===== config.mk =====
export PLATFORM = ihp-sg13g2
export DESIGN_NAME = mem_port_arbiter
export DESIGN_NICKNAME = d
export VERILOG_FILES = /design/src/rtl/mem_port_arbiter.sv
export SDC_FILE = /design/constraint.sdc
export NUM_CORES = 1
export LEC_CHECK = 0
export ABC_AREA = 1
export BUFFER_PORTS_ARGS = -buffer_cell sg13g2_buf_4
export CAP_MARGIN = 5
export CORE_MARGIN = 20
export CORE_UTILIZATION = 25
export CTS_CLUSTER_DIAMETER = 150
export DETAILED_ROUTE_END_ITERATION = 7
export GPL_TIMING_DRIVEN = 0
export PLACE_DENSITY_LB_ADDON = 0.2
export SETUP_SLACK_MARGIN = 0.5
export SLEW_MARGIN = 0
export SYNTH_ARGS = -nofsm -noshare
export SYNTH_HDL_FRONTEND = slang
export SYNTH_SLANG_ARGS = --single-unit

===== constraint.sdc =====
create_clock -name clk -period 2 [get_ports clk]
set_input_delay 0 -clock clk [delete_from_list [all_inputs] [get_ports clk]]
set_output_delay 0 -clock clk [all_outputs]
set_load 0.005 [all_outputs]

===== src/rtl/mem_port_arbiter.sv =====
// mem_port_arbiter: two-requester arbiter/sequencer for a 16x32 data memory
// with a registered (1-cycle latency) read port.
//   clk, rst                     clock, asynchronous active-high reset
//   pN_req/we/addr/wdata (N=0,1) requester access (held until pN_gnt)
//   pN_gnt, pN_err               grant pulse, out-of-range flag (with grant)
//   pN_rvalid, rdata             read data return, one cycle after a read grant
//   mem_wr_addr/mem_rd_addr      memory addresses (hold last value when idle)
//   mem_reg_wr, mem_wr_din       memory write enable / data
//   mem_rd_dat                   memory read data (registered inside the memory)
// Grants, error flags, rvalid and the memory controls are combinational so a
// winner is served in the same cycle it is picked.
module mem_port_arbiter #(
   parameter int unsigned DATA_W     = 32,
   parameter int unsigned ADDR_W     = 5,
   parameter int unsigned DEPTH      = 16,
   parameter int unsigned FIXED_PRIO = 0
) (
   input  logic              clk,
   input  logic              rst,
   input  logic              p0_req,
   input  logic              p0_we,
   input  logic [ADDR_W-1:0] p0_addr,
   input  logic [DATA_W-1:0] p0_wdata,
   output logic              p0_gnt,
   output logic              p0_rvalid,
   output logic              p0_err,
   input  logic              p1_req,
   input  logic              p1_we,
   input  logic [ADDR_W-1:0] p1_addr,
   input  logic [DATA_W-1:0] p1_wdata,
   output logic              p1_gnt,
   output logic              p1_rvalid,
   output logic              p1_err,
   output logic [DATA_W-1:0] rdata,
   output logic [ADDR_W-1:0] mem_wr_addr,
   output logic [ADDR_W-1:0] mem_rd_addr,
   output logic              mem_reg_wr,
   output logic [DATA_W-1:0] mem_wr_din,
   input  logic [DATA_W-1:0] mem_rd_dat
);

   typedef enum logic {IDLE, RD_WAIT} state_t;

   state_t            state_q, state_d;
   logic              rr_ptr_q, rr_ptr_d;
   logic              rd_port_q, rd_port_d;
   logic [ADDR_W-1:0] addr_q, addr_d;
   logic [DATA_W-1:0] wdata_q, wdata_d;
   logic [DATA_W-1:0] rdata_q, rdata_d;

   // Winner selection and the winner's request fields
   logic              any_req;
   logic              win;
   logic              sel_we;
   logic [ADDR_W-1:0] sel_addr;
   logic [DATA_W-1:0] sel_wdata;
   logic              in_range;

   always_comb begin
      any_req = !rst && (p0_req || p1_req);
      if (FIXED_PRIO != 0)
         win = !p0_req;
      else if (p0_req && p1_req)
         win = rr_ptr_q;
      else
         win = !p0_req;
      sel_we    = win ? p1_we    : p0_we;
      sel_addr  = win ? p1_addr  : p0_addr;
      sel_wdata = win ? p1_wdata : p0_wdata;
      in_range  = sel_addr < ADDR_W'(DEPTH);
   end

   // State register plus held address/data/read-data registers
   always_ff @(posedge clk or posedge rst) begin
      if (rst) begin
         state_q   <= IDLE;
         rr_ptr_q  <= 1'b0;
         rd_port_q <= 1'b0;
         addr_q    <= '0;
         wdata_q   <= '0;
         rdata_q   <= '0;
      end else begin
         state_q   <= state_d;
         rr_ptr_q  <= rr_ptr_d;
         rd_port_q <= rd_port_d;
         addr_q    <= addr_d;
         wdata_q   <= wdata_d;
         rdata_q   <= rdata_d;
      end
   end

   // Next state and outputs
   always_comb begin
      state_d   = state_q;
      rr_ptr_d  = rr_ptr_q;
      rd_port_d = rd_port_q;
      addr_d    = addr_q;
      wdata_d   = wdata_q;
      rdata_d   = rdata_q;
      rdata     = rdata_q;
      p0_gnt    = 1'b0;
      p1_gnt    = 1'b0;
      p0_err    = 1'b0;
      p1_err    = 1'b0;
      p0_rvalid = 1'b0;
      p1_rvalid = 1'b0;
      mem_reg_wr = 1'b0;

      case (state_q)
         IDLE: begin
            if (any_req) begin
               p0_gnt  = !win;
               p1_gnt  = win;
               addr_d  = sel_addr;
               wdata_d = sel_wdata;
               if (!in_range) begin
                  p0_err = !win;
                  p1_err = win;
               end else if (sel_we) begin
                  mem_reg_wr = 1'b1;
               end else begin
                  state_d   = RD_WAIT;
                  rd_port_d = win;
               end
               // The port not served now is preferred at the next contention
               if (FIXED_PRIO == 0)
                  rr_ptr_d = !win;
            end
         end
         RD_WAIT: begin
            rdata     = mem_rd_dat;
            rdata_d   = mem_rd_dat;
            p0_rvalid = !rd_port_q;
            p1_rvalid = rd_port_q;
            state_d   = IDLE;
         end
         default: state_d = IDLE;
      endcase

      mem_wr_addr = addr_d;
      mem_rd_addr = addr_d;
      mem_wr_din  = wdata_d;
   end

endmodule


==> flow_metrics.tcl, run 1 <==
set metrics [dict create \
    netlist_top_cells_area "dfrbpq_1 (63%), mux2_1 (10%), nand2_1 (9.1%), nand3_1 (3.6%), a22oi_1 (3.3%)" \
    synth.top_cell.area_share_pct 63.5 \
    antenna_found_initial 0 \
    start_kind "flip-flop" \
    p_leak_uw 0.747 \
    cts_buffer_depth 2 \
    hold_viol_final 0 \
    synth_cell_types 18 \
    stdcell_count 654 \
    dieArea_um2 35800 \
    rsz0062_at_grt "yes" \
    fin_nets 760 \
    violations "max-fanout violations" \
    hp-start "p0_req" \
    ff2ff_setup_slack_ns 0.58 \
    cts_buffers 17 \
    yosysTopAreaCell "dfrbpq_1" \
    io_pins 193 \
    antenna_cells 0 \
    drive_gt1_share_pct 37.5 \
    drv_fanout 1 \
    tns_ns 0 \
    grt_pass1_vias 3607 \
    max_freq_mhz 697 \
    hold_path_class "primary input to flip-flop" \
    worstPathArrival_ns 1.44 \
    ys.warnings.count 1 \
    slew_headroom_pct 90.3 \
    run_status "complete, but fails checks" \
    syn2layout_area_growth_pct 110 \
    dp.cells 504 \
    core.rowCount 38 \
    die_w_um 189 \
    n_fill_cell 1139 \
    r2r-end "wdata_q[16]$_DFF_PP0_" \
    r2r_cells 10 \
    die_y_um 189 \
    layout_common_cells "buf_4 (193), dlygate4sd3_1 (105), dfrbpq_1 (72)" \
    place_hpwl_mm 14.2 \
    max_cap_violations 0 \
    core_um2 21400 \
    start_util_pct 26.0 \
    post-route-period-util_pct 71.8 \
    syn_nets 398 \
    peakVddDrop_mv 11.5 \
    min_period_ns 1.44 \
    worst-slew-pin-transition_ns 0.243 \
    ys_ff_latch 72 \
    drt_pass1_iterations 4 \
    port_buffers 192 \
    cts.reportedPaths.clkPinSlew_ns 0.03 \
    grt_max_degree 17 \
    setup_violations 0 \
    gp_congestion 0.565 \
    h-tree-depth 4 \
    grt_pass1_wl_mm 27.8 \
    yosysSeqAreaShare_pct 63.5 \
    holdWs_ns 0.00936 \
    path_max_fanout 8 \
    reg2reg_from "state_q$_DFF_PP0_" \
    cts.sinks 72 \
    cp_data_required_time_ns 2.00 \
    hold-path-cell-count 5 \
    hold_path_end "state_q$_DFF_PP0_" \
    via_per_inst 4.96 \
    finClkSkew_ns 0.00731 \
    final_core_util_pct 54.6 \
    final_common_cell "buf_4" \
    grt.overflow.total 0 \
    drcViolationCount 0 \
    synthCells 286 \
    syn_area_per_cell_um2 19.4 \
    synthesis.area_um2 5560 \
    grt_use_total_pct 7.10 \
    p_per_area_nw_per_um2 465 \
    initialDrtViolationCount 156 \
    routed_wl_mm 19.1 \
    avgRoutedWirePerCell_um 29.2 \
    cp-end-kind "output pin" \
    cts_tree "built" \
    nWellTaps 0 \
    slew_viol_final 0 \
    crit_type "flip-flop to output pin" \
    num_vias 3243 \
    clockRootBuffer "buf_8" \
    antenna_left 0 \
    insertion_delay_ns 0.29 \
]
[flip-flops by register name, indices dropped and copies added (netlist names)]
register	count
state_q	1
rd_port_q	1
rr_ptr_q	1
wdata_q	32
rdata_q	32
addr_q	5
[cells in the mapped netlist]
cell type,n
nor2b_1,2
nand2b_1,1
nor2_1,2
buf_4,1
nand3_1,22
inv_1,25
buf_2,6
inv_2,1
a21o_1,1
buf_1,13
nor2_2,3
o21ai_1,16
nand2_1,70
dfrbpq_1,72
nand2_2,1
a22oi_1,17
a21oi_1,1
mux2_1,32
[power by group]
group,internal [uW],total [uW],switching [uW]
sequential,2400,2450,56.8
clock,1210,1730,518
combinational,828,1250,419
[stage by stage]
| step | worst slack [ns] | total power, uW | cell area [um2] |
|---|---|---|---|
| after floorplan | 0.538 | 2780 | 5560 |
| after global placement | -0.0813 | 3440 | 8350 |
| after detailed placement | 0.469 | 3470 | 8530 |
| after CTS | 0.474 | 5400 | 11200 |
| after global routing | 0.472 | 5650 | 11700 |
| final | 0.565 | 5430 | 11700 |
[per-layer routing]
| metal | vias to the layer above | wire [um] | track usage (%) | share of wire [%] |
|---|---|---|---|---|
| Metal1 | 1734 | - | - | - |
| Metal2 | 1479 | 10400 | 17.6 | 55 |
| Metal3 | 30 | 8350 | 11.3 | 44 |
| Metal4 | 0 | 289 | 0.224 | 1.5 |
| Metal5 | - | 0 | 0 | 0 |
[logic make-up (layout without fill, tap and decap cells)]
logic type	count (synthesis)	after routing	synth area share [%]
flip-flops	72	72	63.5
buffers and inverters	46	414	5.52
AND/OR/NAND/NOR	101	101	14.3
AO/OA/AOI/OAI	35	35	6.32
multiplexers	32	32	10.4
[timing repair]
item / in CTS / in global routing
resized for setup: 17 / 46
hold buffers: 105 / 0
setup endpoints to repair: 35 / 33
hold endpoints to repair: 69 / 0
setup buffers: 7 / 13
pin swaps: 5 / 12
[critical path: stages, from the launching register on]
cell and delay (ns):
dfrbpq_1 0.18, buf_8 0.08, nor2_2 0.06, nand2_2 0.12, nor2_2 0.12, buf_8 0.10, buf_16 0.07, buf_16 0.07
buf_16 0.07, nand2_2 0.04, nand3_1 0.07, buf_2 0.11, buf_8 0.07
[worst max path at each step]
stage / slack (ns) / to / start / depth (start not counted)
final: 0.56 / mem_rd_addr[2] / state_q$_DFF_PP0_ / 12
after global routing: 0.47 / mem_rd_addr[2] / state_q$_DFF_PP0_ / 12
after CTS: 0.47 / mem_wr_addr[3] / state_q$_DFF_PP0_ / 12
after detailed placement: 0.47 / mem_wr_addr[3] / state_q$_DFF_PP0_ / 12
after global placement: -0.08 / wdata_q[23]$_DFF_PP0_ / rst / 2
after floorplan: 0.54 / addr_q[0]$_DFF_PP0_ / rst / 1
[layout make-up]
cell class,count,area [um2],area share [%]
Multi-Input combinational cell,168,1730,14.9
Clock buffer,17,749,6.42
Clock inverter,8,43.5,0.373
Inverter,26,147,1.26
Sequential cell,72,3530,30.2
Buffer,20,321,2.75
Timing Repair Buffer,343,5150,44.1
No activity file was read; power rests on OpenSTA's default activity.
==> run 2: changes to the inputs <==
==> constraint.sdc (replaced) <==
create_clock -name clk -period 1.2 [get_ports clk]
set_input_delay 0 -clock clk [delete_from_list [all_inputs] [get_ports clk]]
set_output_delay 0 -clock clk [all_outputs]
set_load 0.005 [all_outputs]
==> run 2 against run 1 <==
Compared with the run above:
- the flow finishes with violations (negative hold slack, max-fanout violations, negative setup slack)
- final cell count grew 8.3%
- critical path depth unchanged
- first-iteration DRC count is 17% lower
- non-clock buffer count rose by 54
- final area rose by 8.9%
- combinational power grew 110%
- critical endpoint is now mem_wr_addr[1]
- highest routed layer unchanged
- largest cell class unchanged
- clock skew fell by 0.0039 ns
- total power grew 76%
- worst setup slack got worse by 0.73 ns
- global-route usage increased by 0.32 points
- clock-buffer cell count stayed put
- via count rose by 4.7%
- critical path type unchanged
==> flow_metrics.tcl, run 2 (synthesis gave the netlist of run 1 again) <==
set metrics [dict create \
    n_fill_cell 1052 \
    place_hpwl_mm 14.0 \
    p_total_uw 9540 \
    cp-startpoint "state_q$_DFF_PP0_" \
    run_status "complete, but fails checks" \
    cts_tree "built" \
    multi_input_area_um2 1870 \
    die_y_um 189 \
    min_period_ns 1.36 \
    r2r_cells 15 \
    io_pins 193 \
    grt_pass1_wl_mm 29.1 \
    hold_path_class "primary input to flip-flop" \
    violations "negative hold slack, max-fanout violations, negative setup slack" \
    die_w_um 189 \
    wl_metal4_um 272 \
    peakVddDrop_mv 15.0 \
    final_common_cell "buf_4" \
    drt_pass1_iterations 5 \
    reg2reg_from "state_q$_DFF_PP0_" \
    finClkSkew_ns 0.00342 \
    cpPeakStageDelay_ns 0.18 \
    fin_nets 814 \
    dieArea_um2 35800 \
    seq_area_um2 3530 \
    hold-path-cell-count 3 \
    rsz0062_at_grt "yes" \
    crit_type "flip-flop to output pin" \
    cts_buffer_depth 2 \
    path_common_cell "buf_8" \
    path_cells "buf_8 -> nor2_2 -> nand2_2 -> nor2_2 -> buf_2 -> buf_8 -> buf_16 -> nand2_2 -> nand3_1 -> buf_4 -> buf_8 -> buf_8" \
    max_cap_violations 0 \
    hp-start "p1_wdata[13]" \
    final_core_util_pct 59.5 \
    path_max_fanout 8 \
    layout_common_cells "buf_4 (176), buf_1 (110), dfrbpq_1 (72)" \
    initialDrtViolationCount 130 \
    cp_data_required_time_ns 1.20 \
    antenna_left 0 \
    pwr-share-clk_pct 30.0 \
    grt.overflow.total 0 \
    reg_top3 "rdata_q (32), wdata_q (32), addr_q (5)" \
    worstPathArrival_ns 1.36 \
    nWellTaps 0 \
    h-tree-depth 4 \
    r2r-end "wdata_q[4]$_DFF_PP0_" \
    cp_slowest_cell "dfrbpq_1" \
    ff2ff_setup_slack_ns -0.15 \
    antenna_cells 0 \
    cp-end-kind "output pin" \
    grt_max_degree 17 \
    num_vias 3394 \
    p_leak_uw 0.714 \
    drcViolationCount 0 \
    worst-slew-pin-transition_ns 0.231 \
    grt_use_total_pct 7.42 \
    wirelength_metal2_mm 11.0 \
    cts.reportedPaths.clkPinSlew_ns 0.03 \
    drive_gt1_share_pct 44.6 \
    routed_wl_mm 20.0 \
    core_um2 21400 \
    insertion_delay_ns 0.29 \
    p_per_area_nw_per_um2 751 \
    start_util_pct 26.0 \
    hold_path_end "wdata_q[13]$_DFF_PP0_" \
    drv_fanout 1 \
    via_per_inst 4.79 \
    power_frac_seq_pct 43.0 \
    internal_power_uw 7740 \
    holdWs_ns -0.0882 \
    gp_congestion 0.589 \
    stdcell_area_um2 12700 \
    hold_viol_final 12 \
    syn2layout_area_growth_pct 129 \
    core.rowCount 38 \
    place_area_um2 8650 \
    p_sw_uw 1800 \
    clockRootBuffer "buf_8" \
    worst_slack_ns -0.164 \
    slew_viol_final 0 \
    dr_wl_metal3_mm 8.76 \
    cts_buffers 17 \
    setup_violations 53 \
    avgRoutedWirePerCell_um 28.3 \
    grt_pass1_vias 3786 \
    cts.sinks 72 \
    post-route-period-util_pct 114 \
    combPwrFrac_pct 27.0 \
    start_kind "flip-flop" \
    port_buffers 192 \
    slew_headroom_pct 90.8 \
    max_freq_mhz 733 \
    antenna_found_initial 0 \
    switching_share_pct 18.9 \
]
## run 2: power by group through the flow
stage               clock network [uW]  logic, uW  registers, uW
CTS                               2920       2390           4090
detailed placement                   0       1680           4120
global placement                     0       1640           4110
global route                      3010       2770           4140
finish                            2870       2580           4100
floorplan                            0        562           4080
## run 2: stage by stage
step,TNS (ns),setup WS [ns],instances
final,-5.52,-0.164,708
after global routing,-12.27,-0.283,708
after CTS,-6.01,-0.198,672
after detailed placement,-9.36,-0.333,505
after global placement,0,0.0639,478
after floorplan,0,0.309,286
## run 2: worst max-delay path by stage
stage | slack, ns | cells past startpoint | endpoint
after global routing | -0.28 | 12 | mem_wr_addr[0]
after detailed placement | -0.33 | 12 | mem_wr_addr[0]
after global placement | 0.06 | 9 | mem_wr_addr[1]
after CTS | -0.20 | 11 | mem_wr_addr[0]
after floorplan | 0.31 | 7 | wdata_q[15]$_DFF_PP0_
final | -0.16 | 12 | mem_wr_addr[1]
## run 2: layout make-up
class                      instances  share of cell area (%)
buffer                            20                    4.25
clock buffer                      17                    5.90
clock inverter                     8                   0.343
inverter                          26                    1.26
multi-input combinational        168                    14.7
sequential                        72                    27.8
timing repair buffer             397                    45.8
## run 2: critical path, delay by kind of cell (launching register included)
family	cells	cell delay (ns)
flops	1	0.18
simple gates	5	0.33
buf+inv	7	0.56
## run 2: metal layers
layer   up-vias  part of all wire, %  track usage (%)
Metal1     1840                    -                -
Metal3       35                   44             11.8
Metal4        0                  1.4            0.137
Metal5        -                    0                0
Metal2     1519                   55             18.4
## run 2: what timing repair did
action                     CTS  global route
setup endpoints to repair  147           157
pin swaps                   34            20
hold buffers                54             1
gates resized for setup    144            42
hold endpoints to repair    59            13
setup buffers               88            35
==> run 3: changes to the inputs <==
--- a/config.mk
+++ b/config.mk
@@ -8,11 +8,11 @@
 export ABC_AREA = 1
 export BUFFER_PORTS_ARGS = -buffer_cell sg13g2_buf_4
 export CAP_MARGIN = 5
+export CORE_ASPECT_RATIO = 1.25
 export CORE_MARGIN = 20
 export CORE_UTILIZATION = 25
 export CTS_CLUSTER_DIAMETER = 150
 export DETAILED_ROUTE_END_ITERATION = 7
-export GPL_TIMING_DRIVEN = 0
 export PLACE_DENSITY_LB_ADDON = 0.2
 export SETUP_SLACK_MARGIN = 0.5
 export SLEW_MARGIN = 0
==> run 3 against run 2 <==
Compared with the run above:
- the flow still finishes with violations (negative hold slack, max-fanout violations, negative setup slack)
- critical path type unchanged
- critical endpoint is now mem_rd_addr[1]
- largest power group unchanged
- total power fell by 3.8%
- flip-flop and latch count did not move
- global-route usage fell by 0.46 points
- largest cell class unchanged
- sequential power barely moved
==> flow_metrics.tcl, run 3 (synthesis gave the netlist of run 1 again) <==
set metrics [dict create \
    hold_viol_final 13 \
    reg_top3 "rdata_q (32), wdata_q (32), addr_q (5)" \
    wirelength_metal2_mm 10.7 \
    multi_input_area_um2 1870 \
    cts_tree "built" \
    num_vias 3356 \
    p_leak_uw 0.753 \
    finClkSkew_ns 0.00492 \
    post-route-period-util_pct 102 \
    holdWs_ns -0.0911 \
    drcViolationCount 0 \
    fin_nets 788 \
    syn2layout_area_growth_pct 116 \
    port_buffers 192 \
    cpPeakStageDelay_ns 0.18 \
    core_um2 21600 \
    violations "negative hold slack, max-fanout violations, negative setup slack" \
    grt.overflow.total 0 \
    via_per_inst 4.92 \
    start_util_pct 25.7 \
    wl_metal4_um 282 \
    seq_area_um2 3530 \
    cpLargestDelayFamily "buffers and inverters" \
    dp_slack_ns 0.122 \
    worstPathArrival_ns 1.22 \
    peakVddDrop_mv 6.93 \
    crit_type "flip-flop to output pin" \
    dr_wl_metal3_mm 7.96 \
    critPathBufInv 7 \
    stdcell_count 682 \
    path_common_cell "buf_1" \
    worst_slack_ns -0.0229 \
    insertion_delay_ns 0.29 \
    path_max_fanout 4 \
    die_w_um 173 \
    gp_congestion 0.589 \
    hold_path_end "wdata_q[0]$_DFF_PP0_" \
    slew_headroom_pct 90.5 \
    antenna_found_initial 0 \
    cp_data_required_time_ns 1.20 \
    avgRoutedWirePerCell_um 27.8 \
    max_freq_mhz 818 \
    io_pins 193 \
    n_fill_cell 1106 \
    antenna_cells 0 \
    initialDrtViolationCount 106 \
    p_per_area_nw_per_um2 764 \
    routed_wl_mm 18.9 \
    antenna_left 0 \
    drive_gt1_share_pct 44.6 \
    tns_ns -0.108 \
    ff2ff_setup_slack_ns 0.02 \
    r2r-end "addr_q[0]$_DFF_PP0_" \
    min_period_ns 1.22 \
    grt_pass1_wl_mm 27.0 \
    dieArea_um2 35800 \
    cp_slowest_cell "dfrbpq_2" \
    nWellTaps 0 \
    max_cap_violations 0 \
    core.rowCount 43 \
    hp-start "p1_wdata[0]" \
    path_cells "nor2_2 -> nand2_2 -> buf_1 -> buf_1 -> buf_1 -> buf_1 -> buf_1 -> nand2_1 -> nand3_1 -> buf_4 -> buf_4" \
    slew_viol_final 0 \
    hold-path-cell-count 3 \
    drv_fanout 1 \
    layout_common_cells "buf_4 (188), buf_1 (82), dlygate4sd3_1 (71)" \
    grt_use_total_pct 6.96 \
    place_hpwl_mm 13.5 \
    h-tree-depth 4 \
    reg2reg_from "rr_ptr_q$_DFFE_PP0P_" \
    rsz0062_at_grt "yes" \
    hold_path_class "primary input to flip-flop" \
    cts_buffer_depth 2 \
    cp-end-kind "output pin" \
    final_common_cell "buf_4" \
    start_kind "flip-flop" \
    grt_pass1_vias 3568 \
    cts_buffers 17 \
    r2r_cells 13 \
    drt_pass1_iterations 4 \
    die_y_um 207 \
    clockRootBuffer "buf_8" \
    setup_violations 9 \
    cts.sinks 72 \
    worst-slew-pin-transition_ns 0.239 \
    cts.reportedPaths.clkPinSlew_ns 0.03 \
    grt_max_degree 17 \
    dp.cells 497 \
    cts_hold_buf 71 \
    run_status "complete, but fails checks" \
]
run 3: layout make-up:
| cell class | instances | share of cell area [%] |
|---|---|---|
| inverters | 26 | 1.28 |
| repair buffers | 391 | 47.1 |
| multi-input cells | 168 | 15.6 |
| flip-flops and latches | 72 | 29.4 |
| clock buffers | 17 | 6.24 |
| clock inverters | 8 | 0.362 |
run 3: worst min-delay path: stages:
cell	delay, ns
buf_4	0.06
inv_1	0.03
o21ai_1	0.07
run 3: worst max-delay path by stage:
stage / slack (ns) / end / start / depth (start not counted)
after global routing: -0.13 / mem_rd_addr[1] / state_q$_DFF_PP0_ / 11
after floorplan: 0.31 / wdata_q[15]$_DFF_PP0_ / state_q$_DFF_PP0_ / 7
after detailed placement: 0.12 / addr_q[2]$_DFF_PP0_ / rr_ptr_q$_DFFE_PP0P_ / 8
final: -0.02 / mem_rd_addr[1] / state_q$_DFF_PP0_ / 11
after global placement: 0.14 / addr_q[2]$_DFF_PP0_ / rr_ptr_q$_DFFE_PP0P_ / 8
after CTS: -0.02 / mem_wr_din[13] / state_q$_DFF_PP0_ / 8
run 3: routing by layer:
layer   vias up  global-route usage, %  part of all wire [%]
Metal1     1792                      -                     -
Metal2     1528                   18.1                    56
Metal3       36                   10.7                    42
Metal4        0                 0.0643                   1.5
Metal5        -                      0                     0
run 3: metrics by stage:
step	util, %	area, um2	total power, uW
2_1_floorplan	-	5670	4650
3_3_place_gp	39.5	8530	5750
3_5_place_dp	39.5	8530	5760
4_1_cts	52.4	11300	8990
5_1_grt	55.6	12000	9540
6_report	55.6	12000	9180
run 3: repair_timing:
| action | CTS | global route |
|---|---|---|
| endpoints found under the hold margin | 69 | 15 |
| setup buffers | 40 | 49 |
| pin swaps | 20 | 16 |
| setup endpoints to repair | 153 | 153 |
| gates resized for setup | 84 | 37 |
| gates cloned | 0 | 0 |
run 3: report_power, final:
part / switching (uW) / internal (uW) / total (uW)
Sequential: 101 / 4000 / 4100
Combinational: 763 / 1470 / 2240
Clock: 830 / 2010 / 2840
Total: 1690 / 7480 / 9180
